**config.mk**
```make
export PLATFORM = asap7
export DESIGN_NAME = regfile_seq
export DESIGN_NICKNAME = d
export VERILOG_FILES = /design/src/rtl/regfile_seq_pkg.sv /design/src/rtl/regfile_seq_reg_bank.sv /design/src/rtl/regfile_seq.sv
export SDC_FILE = /design/constraint.sdc
export NUM_CORES = 1
export LEC_CHECK = 0
export BUFFER_PORTS_ARGS = -buffer_cell BUFx2_ASAP7_75t_R
export CAP_MARGIN = 20
export CORE_MARGIN = 1
export CORE_UTILIZATION = 48
export CORNER = TC
export CTS_CLUSTER_SIZE = 25
export DETAILED_ROUTE_END_ITERATION = 8
export PLACE_DENSITY = 0.71
export SLEW_MARGIN = 20
export SYNTH_ARGS = -nofsm -noshare
export SYNTH_HDL_FRONTEND = slang
export SYNTH_SLANG_ARGS = --single-unit
export TNS_END_PERCENT = 1
```
**constraint.sdc**
```tcl
# times in ps, capacitances in fF
create_clock -name CLOCK -period 680 [get_ports CLOCK]
set_input_delay 102 -clock CLOCK [delete_from_list [all_inputs] [get_ports CLOCK]]
set_output_delay 102 -clock CLOCK [all_outputs]
set_load 2 [all_outputs]
```
**src/rtl/regfile_seq_pkg.sv**
```systemverilog
// Shared definitions for the sequential register-file processor slice:
// default data width, opcode constants and the FSM state encoding.
package regfile_seq_pkg;

  localparam int DW_DEFAULT = 16;

  localparam logic [2:0] MV  = 3'b000;
  localparam logic [2:0] MVI = 3'b001;
  localparam logic [2:0] ADD = 3'b010;
  localparam logic [2:0] SUB = 3'b011;

  typedef enum logic [1:0] {
    T0 = 2'd0,
    T1 = 2'd1,
    T2 = 2'd2
  } state_t;

  // add/sub are the only two-step instructions
  function automatic logic is_alu(input logic [2:0] op);
    return (op == ADD) || (op == SUB);
  endfunction

endpackage

```
**src/rtl/regfile_seq_reg_bank.sv**
```systemverilog
// Seven-entry register bank R1..R7 with a flat output; address 0 has no
// storage, so writes to it are dropped.
module reg_bank
  import regfile_seq_pkg::*;
#(
  parameter int DW = DW_DEFAULT
) (
  input  logic            clk,
  input  logic            rst_n,
  input  logic            we,
  input  logic [2:0]      waddr,
  input  logic [DW-1:0]   wdata,
  output logic [7*DW-1:0] regs
);

  // Single-port write into the addressed register, async clear
  always_ff @(posedge clk or negedge rst_n) begin
    if (!rst_n) begin
      regs <= '0;
    end else if (we && (waddr != 3'd0)) begin
      regs[(int'(waddr) - 1) * DW +: DW] <= wdata;
    end
  end

endmodule

```
**src/rtl/regfile_seq.sv**
```systemverilog
// Sequential register-file datapath controller: fetches a 9-bit instruction
// on RUN, steers the external bus mux via SEL and writes results into the
// register bank (mv/mvi in one step, add/sub in two).
module regfile_seq
  import regfile_seq_pkg::*;
#(
  parameter int DW = DW_DEFAULT
) (
  input  logic            CLOCK,
  input  logic            RESETN,
  input  logic [DW-1:0]   DIN,
  input  logic            RUN,
  input  logic [DW-1:0]   BUS,
  output logic [2:0]      SEL,
  output logic [7*DW-1:0] REGS,
  output logic            DONE,
  output logic            BUSY
);

  state_t        state;
  logic [8:0]    ir;
  logic [DW-1:0] a;
  logic          we;
  logic [DW-1:0] wdata;
  logic          din_unused;

  wire [2:0] op = ir[8:6];
  wire [2:0] rx = ir[5:3];
  wire [2:0] ry = ir[2:0];

  // Upper instruction bits carry no meaning; immediates arrive via BUS
  assign din_unused = ^DIN[DW-1:9];

  // Bus-mux select decoded from state and IR only
  always_comb begin
    SEL = 3'd0;
    case (state)
      T1: begin
        if (op == MV)       SEL = ry;
        else if (is_alu(op)) SEL = rx;
        else                SEL = 3'd0;
      end
      T2:      SEL = ry;
      default: SEL = 3'd0;
    endcase
  end

  // Register-bank write request: end of T1 for moves, end of T2 for ALU ops
  always_comb begin
    we    = 1'b0;
    wdata = BUS;
    if (state == T1 && (op == MV || op == MVI)) begin
      we    = 1'b1;
      wdata = BUS;
    end else if (state == T2) begin
      we    = 1'b1;
      wdata = (op == SUB) ? (a - BUS) : (a + BUS);
    end
  end

  // Control FSM with registered DONE/BUSY; DONE is set on entry to the
  // final step so it is high during that step's cycle
  always_ff @(posedge CLOCK or negedge RESETN) begin
    if (!RESETN) begin
      state <= T0;
      ir    <= '0;
      a     <= '0;
      DONE  <= 1'b0;
      BUSY  <= 1'b0;
    end else begin
      case (state)
        T0: begin
          DONE <= 1'b0;
          if (RUN) begin
            ir    <= DIN[8:0];
            state <= T1;
            BUSY  <= 1'b1;
            DONE  <= !is_alu(DIN[8:6]);
          end
        end
        T1: begin
          if (is_alu(op)) begin
            a     <= BUS;
            state <= T2;
            DONE  <= 1'b1;
          end else begin
            state <= T0;
            BUSY  <= 1'b0;
            DONE  <= 1'b0;
          end
        end
        T2: begin
          state <= T0;
          BUSY  <= 1'b0;
          DONE  <= 1'b0;
        end
        default: begin
          state <= T0;
          BUSY  <= 1'b0;
          DONE  <= 1'b0;
        end
      endcase
    end
  end

  reg_bank #(.DW(DW)) u_bank (
    .clk   (CLOCK),
    .rst_n (RESETN),
    .we    (we),
    .waddr (rx),
    .wdata (wdata),
    .regs  (REGS)
  );

endmodule

```
==> results of run 1 <==
critical path, cell delays in order:
cell,delay (ps)
BUFx2,29
OR4x1,67
OR5x1,72
OA211x2,53
AOI211x1,26
AND4x1,41
AND3x4,30
AOI211x1,73
OR4x1,60
AND4x1,18
OA211x2,36
kinds of logic after synthesis:
logic type / count (synthesis)
adder cells (fa/ha/maj): 9
AND/OR/NAND/NOR: 323
other: 1
flip-flops: 141
AO/OA/AOI/OAI: 227
buffers and inverters: 202
XOR/XNOR: 35
final timing paths:
path / startpoint / end / slack, ps
max: BUS[0] / u_bank.regs[47] / 135
min: DIN[0] / ir[0] / 33
max reg2reg: ir[7] / u_bank.regs[47] / 139
min reg2reg: u_bank.regs[10] / u_bank.regs[10] / 58
max in group asynchronous: RESETN / u_bank.regs[66] / 501
min in group asynchronous: RESETN / ir[5] / 34
per-layer routing:
layer / part of all wire (%) / global-route usage, % / vias up
M6: 0 / 0 / 0
M7: 0 / 0 / -
M4: 12 / 2.955 / 75
M5: 2.5 / 2.315 / 0
M3: 47 / 19.78 / 656
M2: 39 / 26.18 / 5274
M1: - / - / 3512
final cells by class:
class | count | area share, %
tie | 141 | 4.149
clock buffer | 22 | 2.688
inverter | 147 | 4.326
clock inverter | 10 | 0.7945
sequential | 141 | 35.96
multi-input combinational | 594 | 41.86
tap | 118 | 2.315
timing repair buffer | 156 | 7.906
state kept, by name (all words and copies together), names as in the netlist:
signal and cells:
state 2, DONE 1, BUSY 1, a 16, ir 9, u_bank.regs 112
where the power goes:
part	internal, mW	switching, mW	total (mW)
logic	0.375	0.358	0.733
registers	0.403	0.0820	0.485
clock network	0.128	0.106	0.234
total	0.906	0.546	1.45
layout by cell type (no fill, tap or decap), types with 18 or more instances in the layout:
cell type / instances
AO21x1: 91
NAND2x1: 83
TIEHIx1: 141
NOR2x1: 21
OR3x1: 20
INVx1: 147
XNOR2x2: 29
OR4x1: 61
BUFx10: 18
DFFASRHQNx1: 141
AND2x2: 69
OR2x2: 27
AND3x1: 20
BUFx2: 146
OA21x2: 64
cells in the mapped netlist (2+ instances only):
| library cell | count |
|---|---|
| AO221x1 | 2 |
| INVx1 | 147 |
| OAI22x1 | 12 |
| OR4x1 | 61 |
| AND3x1 | 20 |
| XOR2x2 | 6 |
| XNOR2x2 | 29 |
| BUFx2 | 48 |
| NOR3x1 | 2 |
| NAND3x1 | 5 |
| OA33x2 | 2 |
| OA21x2 | 64 |
| MAJx2 | 8 |
| AO211x2 | 2 |
| OR3x1 | 20 |
| AOI211x1 | 3 |
| OA211x2 | 13 |
| OR5x1 | 2 |
| AO31x2 | 2 |
| OA22x2 | 4 |
| AO33x2 | 2 |
| AND4x1 | 11 |
| OA31x2 | 9 |
| NOR2x1 | 21 |
| AO21x1 | 91 |
| AND2x2 | 69 |
| BUFx6f | 3 |
| DFFASRHQNx1 | 141 |
| BUFx3 | 3 |
| OAI21x1 | 11 |
| OR2x2 | 27 |
| NAND2x1 | 83 |
| AO32x1 | 4 |
through the flow:
stage	cell area, sq um	util (%)	hold WS, ps	power, mW	cells
final	148.6	57.60	32.59	1.452	1329
after global routing	148.6	57.60	28.39	1.503	1329
after CTS	148.6	57.60	35.51	1.456	1329
after detailed placement	143.5	55.59	56.95	1.224	1297
after global placement	143.2	55.48	57.20	1.217	1295
after floorplan	132.6	-	55.08	1.052	1078
==> results by group, run 1 <==
Global route
  – Vias in the first global route: 8463
  – Wire length of the first global-routing pass: ~4400 um
  – Overflow after GRT: 0
  – Combined global-route utilization of all metal layers: between 10% and 20%
  – Maximum number of pins on one net before global-route repair: 94

Synthesis
  – Synthesized netlist cell count: 938
  – Adder-cell area share of the yosys netlist: less than 1%
  – Share of async-settable or async-resettable flops after synthesis: 100.0%
  – Compound-Gate Fraction of Synth Area: 20.04%
  – Part of the Yosys area used for sequential elements: 42.26%
  – Combinational family with the most area after synthesis: simple AND/OR/NAND/NOR gates
  – Top cell type's share of synthesized area: a little over two fifths
  – Mean Syn Cell Area: 0.1348 sq um
  – Most area-hungry cell type in the Yosys netlist: DFFASRHQNx1
  – Netlist area before placement: 126.5 sq um
  – Area share of xor/xnor cells in the synthesized design: 4.439%
  – Post-synthesis register bit count: 141
  – Fraction of the mapped netlist area in simple logic gates: a little under a quarter
  – Synth Warn #: 1
  – Main synth FF type: DFFASRHQNx1
  – Largest cells by area after synthesis: DFFASRHQNx1 (42%), AO21x1 (6.3%), NAND2x1 (5.7%), OA21x2 (5.2%), INVx1 (5.1%)
  – Distinct cells, synth: 44

Hold path
  – Min-Delay Path Depth: 2
  – Min-Delay Path Class: in -> reg

Critical path
  – Critical Path Fanout Max: 14
  – Req. time, crit path: around 750 ps
  – Kind of start point of the critical path: primary input
  – Critical path start-end classification: in -> reg
  – Crit. End Element: register
  – Critical Path AT: 615 ps
  – Number of cells on the worst reg-to-reg path: 10

STA
  – Final critical-path setup slack: 134.5 ps
  – Final worst clock skew: 11.68 ps
  – Least-Margin Pin Slew: 217.3 ps
  – FMAX: around 1800 MHz
  – Portion of the clock cycle consumed by the worst path in the final layout: 80.21%
  – Final hold violation count: 0
  – Setup violations, final: 0
  – Worst slew margin: 32.10%
  – Min Clock Period, post-route: 545.5 ps
  – Post-route setup TNS: 0 ps
  – RSZ-0062 raised after global routing: no
  – Final Max Tran Viols: 0

Die
  – Core Rows: 59
  – Effective utilization at floorplan: 49.01%
  – Area of the core: 258.1 sq um
  – Die extent in x: 18.23 um
  – Die Outline Area: 332.4 sq um
  – Height of the die: 18.23 um
  – I/O pin count: 152

Outcome
  – Run status: complete, no violations

CTS
  – # Post-CTS Setup Buffers: 0
  – Worst-case clock buffer depth: 2
  – H-Tree Level Count: 4
  – Clock edge transition at the registers on the reported setup and hold paths: 17 ps
  – Clock latency of the later-clocked register in the worst-skew pair: ~89 ps
  – Total clock buffers created by CTS: 17
  – TritonCTS Sinks: approximately 140
  – Post-CTS Hold Fix Bufs: 0
  – Cell at the root of the clock tree: BUFx4
  – Cts repair resizes: 0
  – Clock tree from TritonCTS: done

Detailed routing
  – DR vias: 9517
  – DRT M2 WL: 1094 um
  – Average detailed-routed wire length per instance: 2.131 um
  – Aggregate routed wire length: 2832 um
  – Violation count after the first detailed-route iteration: 248
  – Pre-antenna DRT Iters: 3
  – Antenna violation net count after detailed routing: 0
  – Detailed-route DRC error count: 0
  – Via count normalized by instance count: 7.161
  – Routed wire length on M3: 1337 um
  – M4 routed WL: 327 um

Placement
  – Pre-CTS setup slack: 70.46 ps
  – Port Buffer Count: 144
  – Routability congestion estimate: between 0.5 and 0.6
  – Final HPWL from detailed placement: 2072 um

Pwr
  – Peak VDD IR: 4.205 mV
  – Cell area power density: 9769 mW/mm^2
  – Leakage dissipation: about 100 nW

Job
  – Count of max-cap constraint violations: 0

Layout
  – Multi-input combinational cell area: 62.23 sq um
  – Final antenna diode count: 0
  – Register area: 53.45 sq um
  – Layout overhead on the synthesized area: 17.54%
  – Final-stage net count: around 1200
  – Filler instances: 1413
  – Fraction of final layout cells sized beyond drive strength 1: a little over a third
No activity file was read; power rests on OpenSTA's default activity.
==> inputs of run 2 (changes only) <==
--- a/config.mk
+++ b/config.mk
@@ -12,7 +12,7 @@
 export CORNER = TC
 export CTS_CLUSTER_SIZE = 25
 export DETAILED_ROUTE_END_ITERATION = 8
-export PLACE_DENSITY = 0.71
+export PLACE_DENSITY = 0.73
 export SLEW_MARGIN = 20
 export SYNTH_ARGS = -nofsm -noshare
 export SYNTH_HDL_FRONTEND = slang
==> constraint.sdc (replaced) <==
# times in ps, capacitances in fF
create_clock -name CLOCK -period 460 [get_ports CLOCK]
set_input_delay 69 -clock CLOCK [delete_from_list [all_inputs] [get_ports CLOCK]]
set_output_delay 69 -clock CLOCK [all_outputs]
set_load 2 [all_outputs]
==> results by group, run 2 (synthesis gave the netlist of run 1 again) <==
CTS
  – TritonCTS Sinks: 141 (unchanged)
  – Clock tree from TritonCTS: done
  – Worst-case clock buffer depth: 2 (unchanged)
  – H-Tree Level Count: 4 (unchanged)
  – Clock edge transition at the registers on the reported setup and hold paths: 17 ps (about the same)
  – # Post-CTS Setup Buffers: 0 (unchanged)
  – Clock latency of the later-clocked register in the worst-skew pair: 86 ps (-4 ps)
  – Cell at the root of the clock tree: BUFx4
  – Total clock buffers created by CTS: 17 (unchanged)

Placement
  – Final HPWL from detailed placement: 2130 um (+2.8%)
  – Pre-CTS setup slack: -28.24 ps (-98.70 ps)
  – Number of placed instances with taps included: 1360 (+4.9%)
  – Routability congestion estimate: 0.5652 (-2.1%)
  – Port Buffer Count: 144 (unchanged)

Die
  – Height of the die: 18.23 um (unchanged)
  – Die Outline Area: 332.4 sq um (unchanged)
  – Core Rows: 59 (unchanged)
  – Area of the core: 258.1 sq um (unchanged)
  – Effective utilization at floorplan: 49.01% (unchanged)
  – Die extent in x: 18.23 um (unchanged)
  – I/O pin count: 152 (unchanged)

STA
  – FMAX: 2216 MHz
  – Worst Hold Margin: 3.965 ps (-28.63 ps)
  – RSZ-0062 raised after global routing: yes
  – Portion of the clock cycle consumed by the worst path in the final layout: between 90% and 100%
  – Least-Margin Pin Slew: 169.3 ps (-47.97 ps)
  – Min Clock Period, post-route: 451.2 ps
  – Worst slew margin: 47.09% (+15 points)
  – Final worst clock skew: 6.932 ps (-4.751 ps)
  – Final Max Tran Viols: 0 (unchanged)
  – Final hold violation count: 0 (unchanged)
  – Setup violations, final: 0 (unchanged)
  – Final critical-path setup slack: 8.793 ps (-125.8 ps)

Detailed routing
  – DR vias: 9739 (+2.3%)
  – Violation count after the first detailed-route iteration: 284 (+15%)
  – Via count normalized by instance count: 6.981 (-2.5%)
  – Average detailed-routed wire length per instance: 2.039 um (-4.3%)
  – Pre-antenna DRT Iters: 4 (+1)
  – Detailed-route DRC error count: 0 (unchanged)
  – Antenna violation net count after detailed routing: 0 (unchanged)
  – Aggregate routed wire length: 2845 um (+0.46%)

Critical path
  – Setup slack on the worst flop-to-flop path: 9 ps (-130 ps)
  – Number of cells on the worst reg-to-reg path: 11 (+1)
  – Req. time, crit path: 536 ps (-214 ps)
  – Crit. End Element: register
  – Critical Path AT: 527 ps (-88 ps)
  – Critical Path Fanout Max: 14 (unchanged)
  – Critical path start-end classification: reg -> reg
  – Kind of start point of the critical path: register

Layout
  – Register bank with the most flops: u_bank.regs
  – Layout overhead on the synthesized area: 22.75%
  – Final antenna diode count: 0 (unchanged)
  – Most frequent standard cell in the layout excluding fill and tap cells: BUFx2
  – Largest register FFs: 112 (unchanged)
  – Leading cell types in the layout, fill and taps excluded: BUFx2 (146), INVx1 (145), DFFASRHQNx1 (141), TIEHIx1 (141), AO21x1 (89)
  – Fraction of final layout cells sized beyond drive strength 1: 39.23% (+3.8 points)
  – Largest regs: u_bank.regs (112), a (16), ir (9)
  – Final instance count without filler cells: 1395 (+5.0%)
  – Final-stage net count: 1300 (+5.3%)

Pwr
  – Leakage dissipation: 109.9 nW (+9.4%)
  – Cell area power density: 14260 mW/mm^2 (+46%)
  – Peak VDD IR: 6.349 mV (+51%)
  – Total Power Consumption: 2.213 mW (+52%)

Global route
  – Overflow after GRT: 0 (unchanged)
  – Vias in the first global route: 8567 (+1.2%)
  – Wire length of the first global-routing pass: 4435 um (+0.75%)
  – Combined global-route utilization of all metal layers: 10.39% (+0.018 points)
  – Maximum number of pins on one net before global-route repair: 85 (-9.6%)

Job
  – Count of max-cap constraint violations: 0 (unchanged)

Hold path
  – Min-Delay Path Class: in -> reg
  – Min-Delay Path Depth: 2 (unchanged)

Outcome
  – Run status: complete, no violations
==> run 2: worst paths after layout <==
path | start | endpoint
worst max-delay path | ir[6] | u_bank.regs[79]
worst min-delay path | DIN[6] | ir[6]
worst max register to register | ir[6] | u_bank.regs[79]
worst min register to register | u_bank.regs[58] | u_bank.regs[58]
max in group asynchronous | RESETN | u_bank.regs[58]
min in group asynchronous | RESETN | u_bank.regs[68]
==> run 2: layout make-up <==
cell class | count | area (sq um)
Clock buffer | 18 | 3.572
Clock inverter | 14 | 2.172
Fill cell | 1430 | 102.8
Inverter | 147 | 6.459
Multi-Input combinational cell | 594 | 62.29
Sequential cell | 141 | 53.45
Tap cell | 118 | 3.441
Tie cell | 141 | 6.167
Timing Repair Buffer | 222 | 17.69
==> run 2: worst max-delay path, cell delays in order, from the launching register on <==
cell,delay (ps)
DFFASRHQNx1,62
BUFx3,30
OR3x2,48
BUFx3,32
NAND3x1,20
AOI211x1,30
AO32x1,38
OA211x2,36
AO211x2,42
OR4x1,43
AND4x1,19
OA211x2,36
==> run 2: stage by stage <==
step                util, %  TNS, ps  cell area (sq um)
floorplan                 -   -863.5              132.9
global placement      57.80   -765.3              149.2
detailed placement    57.80   -840.8              149.2
CTS                   60.03        0              154.9
global route          60.15  -0.7498              155.2
finish                60.15        0              155.2
==> run 2: what timing repair did <==
| item | 4_1_cts | 5_1_grt |
|---|---|---|
| hold buffers | 0 | 3 |
| gates resized for setup | 1 | 6 |
| setup endpoints to repair | 1 | 35 |
| cloned | 0 | 0 |
| endpoints found under the hold margin | 0 | 3 |
| pin swaps | 0 | 3 |
==> run 2: layer usage <==
metal | vias up | wire length, um | track usage, %
M1 | 3644 | - | -
M2 | 5409 | 1094 | 26.46
M3 | 608 | 1365 | 19.97
M4 | 78 | 318 | 2.562
M5 | 0 | 67 | 2.266
M6 | 0 | 0 | 0
M7 | - | 0 | 0
==> run 2: where the power goes <==
group          switching [mW]  total [mW]  internal (mW)  leakage (nW)
combinational           0.544        1.14          0.601          78.6
clock                   0.173       0.354          0.181          7.29
sequential              0.118       0.714          0.596          24.1
==> inputs of run 3 (changes only) <==
--- a/config.mk
+++ b/config.mk
@@ -5,6 +5,7 @@
 export SDC_FILE = /design/constraint.sdc
 export NUM_CORES = 1
 export LEC_CHECK = 0
+export ABC_AREA = 1
 export BUFFER_PORTS_ARGS = -buffer_cell BUFx2_ASAP7_75t_R
 export CAP_MARGIN = 20
 export CORE_MARGIN = 1
@@ -12,6 +13,7 @@
 export CORNER = TC
 export CTS_CLUSTER_SIZE = 25
 export DETAILED_ROUTE_END_ITERATION = 8
+export HOLD_SLACK_MARGIN = 12.0
 export PLACE_DENSITY = 0.73
 export SLEW_MARGIN = 20
 export SYNTH_ARGS = -nofsm -noshare
==> results by group, run 3 <==
Synthesis
  – Netlist area before placement: 126.9 sq um (+0.38%)
  – Most instantiated library cell after synthesis: INVx1
  – Distinct cells, synth: 31 (-30%)
  – Largest cells by area after synthesis: DFFASRHQNx1 (42%), NOR2x1 (12%), AOI21x1 (9.8%), INVx1 (6.5%), AO21x1 (5.5%)
  – Top cell type's share of synthesized area: 42.10% (-0.16 points)
  – Synth Warn #: 1 (unchanged)
  – Synthesized netlist cell count: 970 (+3.4%)
  – Main synth FF type: DFFASRHQNx1
  – Share of async-settable or async-resettable flops after synthesis: 100.0% (unchanged)
  – Part of the Yosys area used for sequential elements: 42.10% (-0.16 points)
  – Most area-hungry cell type in the Yosys netlist: DFFASRHQNx1
  – Post-synthesis register bit count: 141 (unchanged)
  – Mean Syn Cell Area: 0.1309 sq um (-2.9%)
  – Ranking of synthesized cells by instance count: INVx1 (190), NOR2x1 (169), DFFASRHQNx1 (141)

CTS
  – Clock tree from TritonCTS: done
  – Clock edge transition at the registers on the reported setup and hold paths: 17 ps (about the same)
  – Cell at the root of the clock tree: BUFx4
  – TritonCTS Sinks: 141 (unchanged)
  – Worst-case clock buffer depth: 2 (unchanged)
  – H-Tree Level Count: 4 (unchanged)
  – Total clock buffers created by CTS: 17 (unchanged)
  – Clock latency of the later-clocked register in the worst-skew pair: 86 ps (about the same)

Layout
  – Layout Utilization: 60.19% (about the same)
  – Final Instance Area: 155.3 sq um (about the same)
  – Largest regs: u_bank.regs (112), a (16), ir (9)
  – Final antenna diode count: 0 (unchanged)
  – Most frequent standard cell in the layout excluding fill and tap cells: INVx1
  – Fraction of final layout cells sized beyond drive strength 1: 25.74% (-13 points)
  – Layout overhead on the synthesized area: 22.35%
  – Largest register FFs: 112 (unchanged)
  – Leading cell types in the layout, fill and taps excluded: INVx1 (189), NOR2x1 (169), BUFx2 (162)
  – Final instance count without filler cells: 1427 (+2.3%)
  – Final-stage net count: 1332 (+2.5%)
  – Register bank with the most flops: u_bank.regs

Global route
  – Maximum number of pins on one net before global-route repair: 94 (+11%)
  – Overflow after GRT: 0 (unchanged)
  – Wire length of the first global-routing pass: 4094 um (-7.7%)
  – Combined global-route utilization of all metal layers: 9.434% (-0.96 points)
  – Vias in the first global route: 8128 (-5.1%)

Placement
  – Placed Area: 147.3 sq um (-1.2%)
  – Number of placed instances with taps included: 1371 (+0.81%)
  – Routability congestion estimate: 0.5620 (-0.57%)
  – Port Buffer Count: 144 (unchanged)
  – Final HPWL from detailed placement: 1984 um (-6.9%)

STA
  – Worst slew margin: 8.942% (-38 points)
  – Final worst clock skew: 6.723 ps (-0.2092 ps)
  – Least-Margin Pin Slew: 291.4 ps (+122.1 ps)
  – RSZ-0062 raised after global routing: no
  – Setup violations, final: 0 (unchanged)
  – Final Max Tran Viols: 0 (unchanged)
  – Portion of the clock cycle consumed by the worst path in the final layout: 96.43% (-1.7 points)
  – Min Clock Period, post-route: 443.6 ps (-7.632 ps)
  – Final hold violation count: 0 (unchanged)
  – Post-route setup TNS: 0 ps (unchanged)
  – FMAX: 2254 MHz (+1.7%)

Critical path
  – Critical path start-end classification: reg -> reg
  – Req. time, crit path: 522 ps (-13 ps)
  – Critical Path Fanout Max: 7 (-7)
  – Slowest cell on crit path: DFFASRHQNx1
  – Crit. End Element: register
  – Crit-path max cell delay: 62 ps (about the same)
  – Cell chain of the critical path: BUFx3 -> NAND3x2 -> OAI21x1 -> XOR2x2 -> NAND2x2 -> NAND2x1 -> INVx1 -> NAND2x1 -> OAI21x1 -> AO21x1 -> XOR2x2 -> AOI21x1 -> AOI21x1
  – Kind of start point of the critical path: register
  – Critical Path AT: 506 ps (-21 ps)

Die
  – Core Rows: 59 (unchanged)
  – Height of the die: 18.26 um (+0.17%)
  – Area of the core: 258.1 sq um (unchanged)
  – Effective utilization at floorplan: 49.19% (+0.19 points)
  – Die extent in x: 18.26 um (+0.17%)
  – I/O pin count: 152 (unchanged)
  – Die Outline Area: 333.5 sq um (+0.34%)

Detailed routing
  – Violation count after the first detailed-route iteration: 140 (-51%)
  – Antenna violation net count after detailed routing: 0 (unchanged)
  – Pre-antenna DRT Iters: 4 (unchanged)
  – Aggregate routed wire length: 2561 um (-10%)
  – Detailed-route DRC error count: 0 (unchanged)
  – DRT M2 WL: 991 um (-9.4%)
  – M4 routed WL: 221 um (-31%)
  – Average detailed-routed wire length per instance: 1.795 um (-12%)
  – Routed wire length on M3: 1276 um (-6.5%)
  – Via count normalized by instance count: 6.289 (-9.9%)
  – DR vias: 8975 (-7.8%)

Job
  – Count of max-cap constraint violations: 0 (unchanged)

Outcome
  – Run status: complete, no violations

Pwr
  – Total Power Consumption: 2.061 mW (-6.9%)
  – Leakage dissipation: 105.8 nW (-3.7%)
  – Peak VDD IR: 6.128 mV (-3.5%)
  – Cell area power density: 13270 mW/mm^2 (-6.9%)

Hold path
  – Min-Delay Path Class: in -> async
-- run 3: cells by family (layout without fill, tap and decap cells) --
| kind of cell | Yosys count | in the layout | share of synthesized area (%) |
|---|---|---|---|
| buffers and inverters | 241 | 440 | 9.831 |
| adders and majority gates | 2 | 2 | 0.2642 |
| DFF | 141 | 141 | 42.10 |
| AOI/OAI and AO/OA | 260 | 260 | 21.88 |
| other | 1 | 141 | 0.03446 |
| xor gates and xnor gates | 23 | 23 | 2.917 |
| and+or+nand+nor | 302 | 302 | 22.97 |
-- run 3: worst paths after layout --
kind | depth (start not counted) | slack (ps) | startpoint | end
worst max-delay path | 13 | 16 | ir[8] | u_bank.regs[75]
worst min-delay path | 3 | 14 | RESETN | a[0]
worst max register to register | 13 | 16 | ir[8] | u_bank.regs[75]
worst min register to register | 2 | 69 | u_bank.regs[50] | u_bank.regs[50]
max in group asynchronous | 3 | 336 | RESETN | u_bank.regs[77]
min in group CLOCK | 2 | 19 | BUS[13] | a[13]
-- run 3: what timing repair did --
item                                    in CTS  in global routing
gates resized for setup                      4                  2
hold buffers                                16                  2
pin swaps                                    0                  2
setup buffers                                0                  6
hold endpoints to repair                    28                  2
endpoints found under the setup margin      27                 68
-- run 3: cell type report --
type | instances | area [sq um]
fillers | 1409 | 102.7
multi-input cells | 587 | 61.15
flip-flops and latches | 141 | 53.45
repair buffers | 212 | 16.59
inverters | 196 | 8.675
tie cells | 141 | 6.167
clock buffers | 18 | 3.441
well taps | 118 | 3.441
clock inverters | 14 | 2.406
-- run 3: metrics by stage --
| stage | setup WS, ps | hold slack (ps) |
|---|---|---|
| after floorplan | 17.41 | 47.84 |
| final | 16.43 | 13.76 |
| after detailed placement | -8.876 | 69.52 |
| after global placement | -5.561 | 69.82 |
| after global routing | 1.121 | 12.45 |
| after CTS | 1.928 | 13.41 |
-- run 3: routing by layer --
layer	vias to the layer above	track usage (%)	part of all wire, %
M6	0	0	0
M7	-	0	0
M1	3488	-	-
M3	464	18.89	50
M4	98	2.224	8.6
M2	4925	22.59	39
M5	0	2.451	2.8
-- run 3: worst max-delay path: cells and delay by family (launching register included) --
kind	cells	cell delay, ps
simple gates	4	94
buf+inv	2	50
flops	1	62
xor+xnor	2	77
compound gates	5	134
-- run 3: power by group --
| part | internal [mW] | leakage [nW] | switching, mW |
|---|---|---|---|
| combinational | 0.443 | 73.2 | 0.600 |
| sequential | 0.596 | 25.6 | 0.0747 |
| clock | 0.175 | 7.09 | 0.173 |
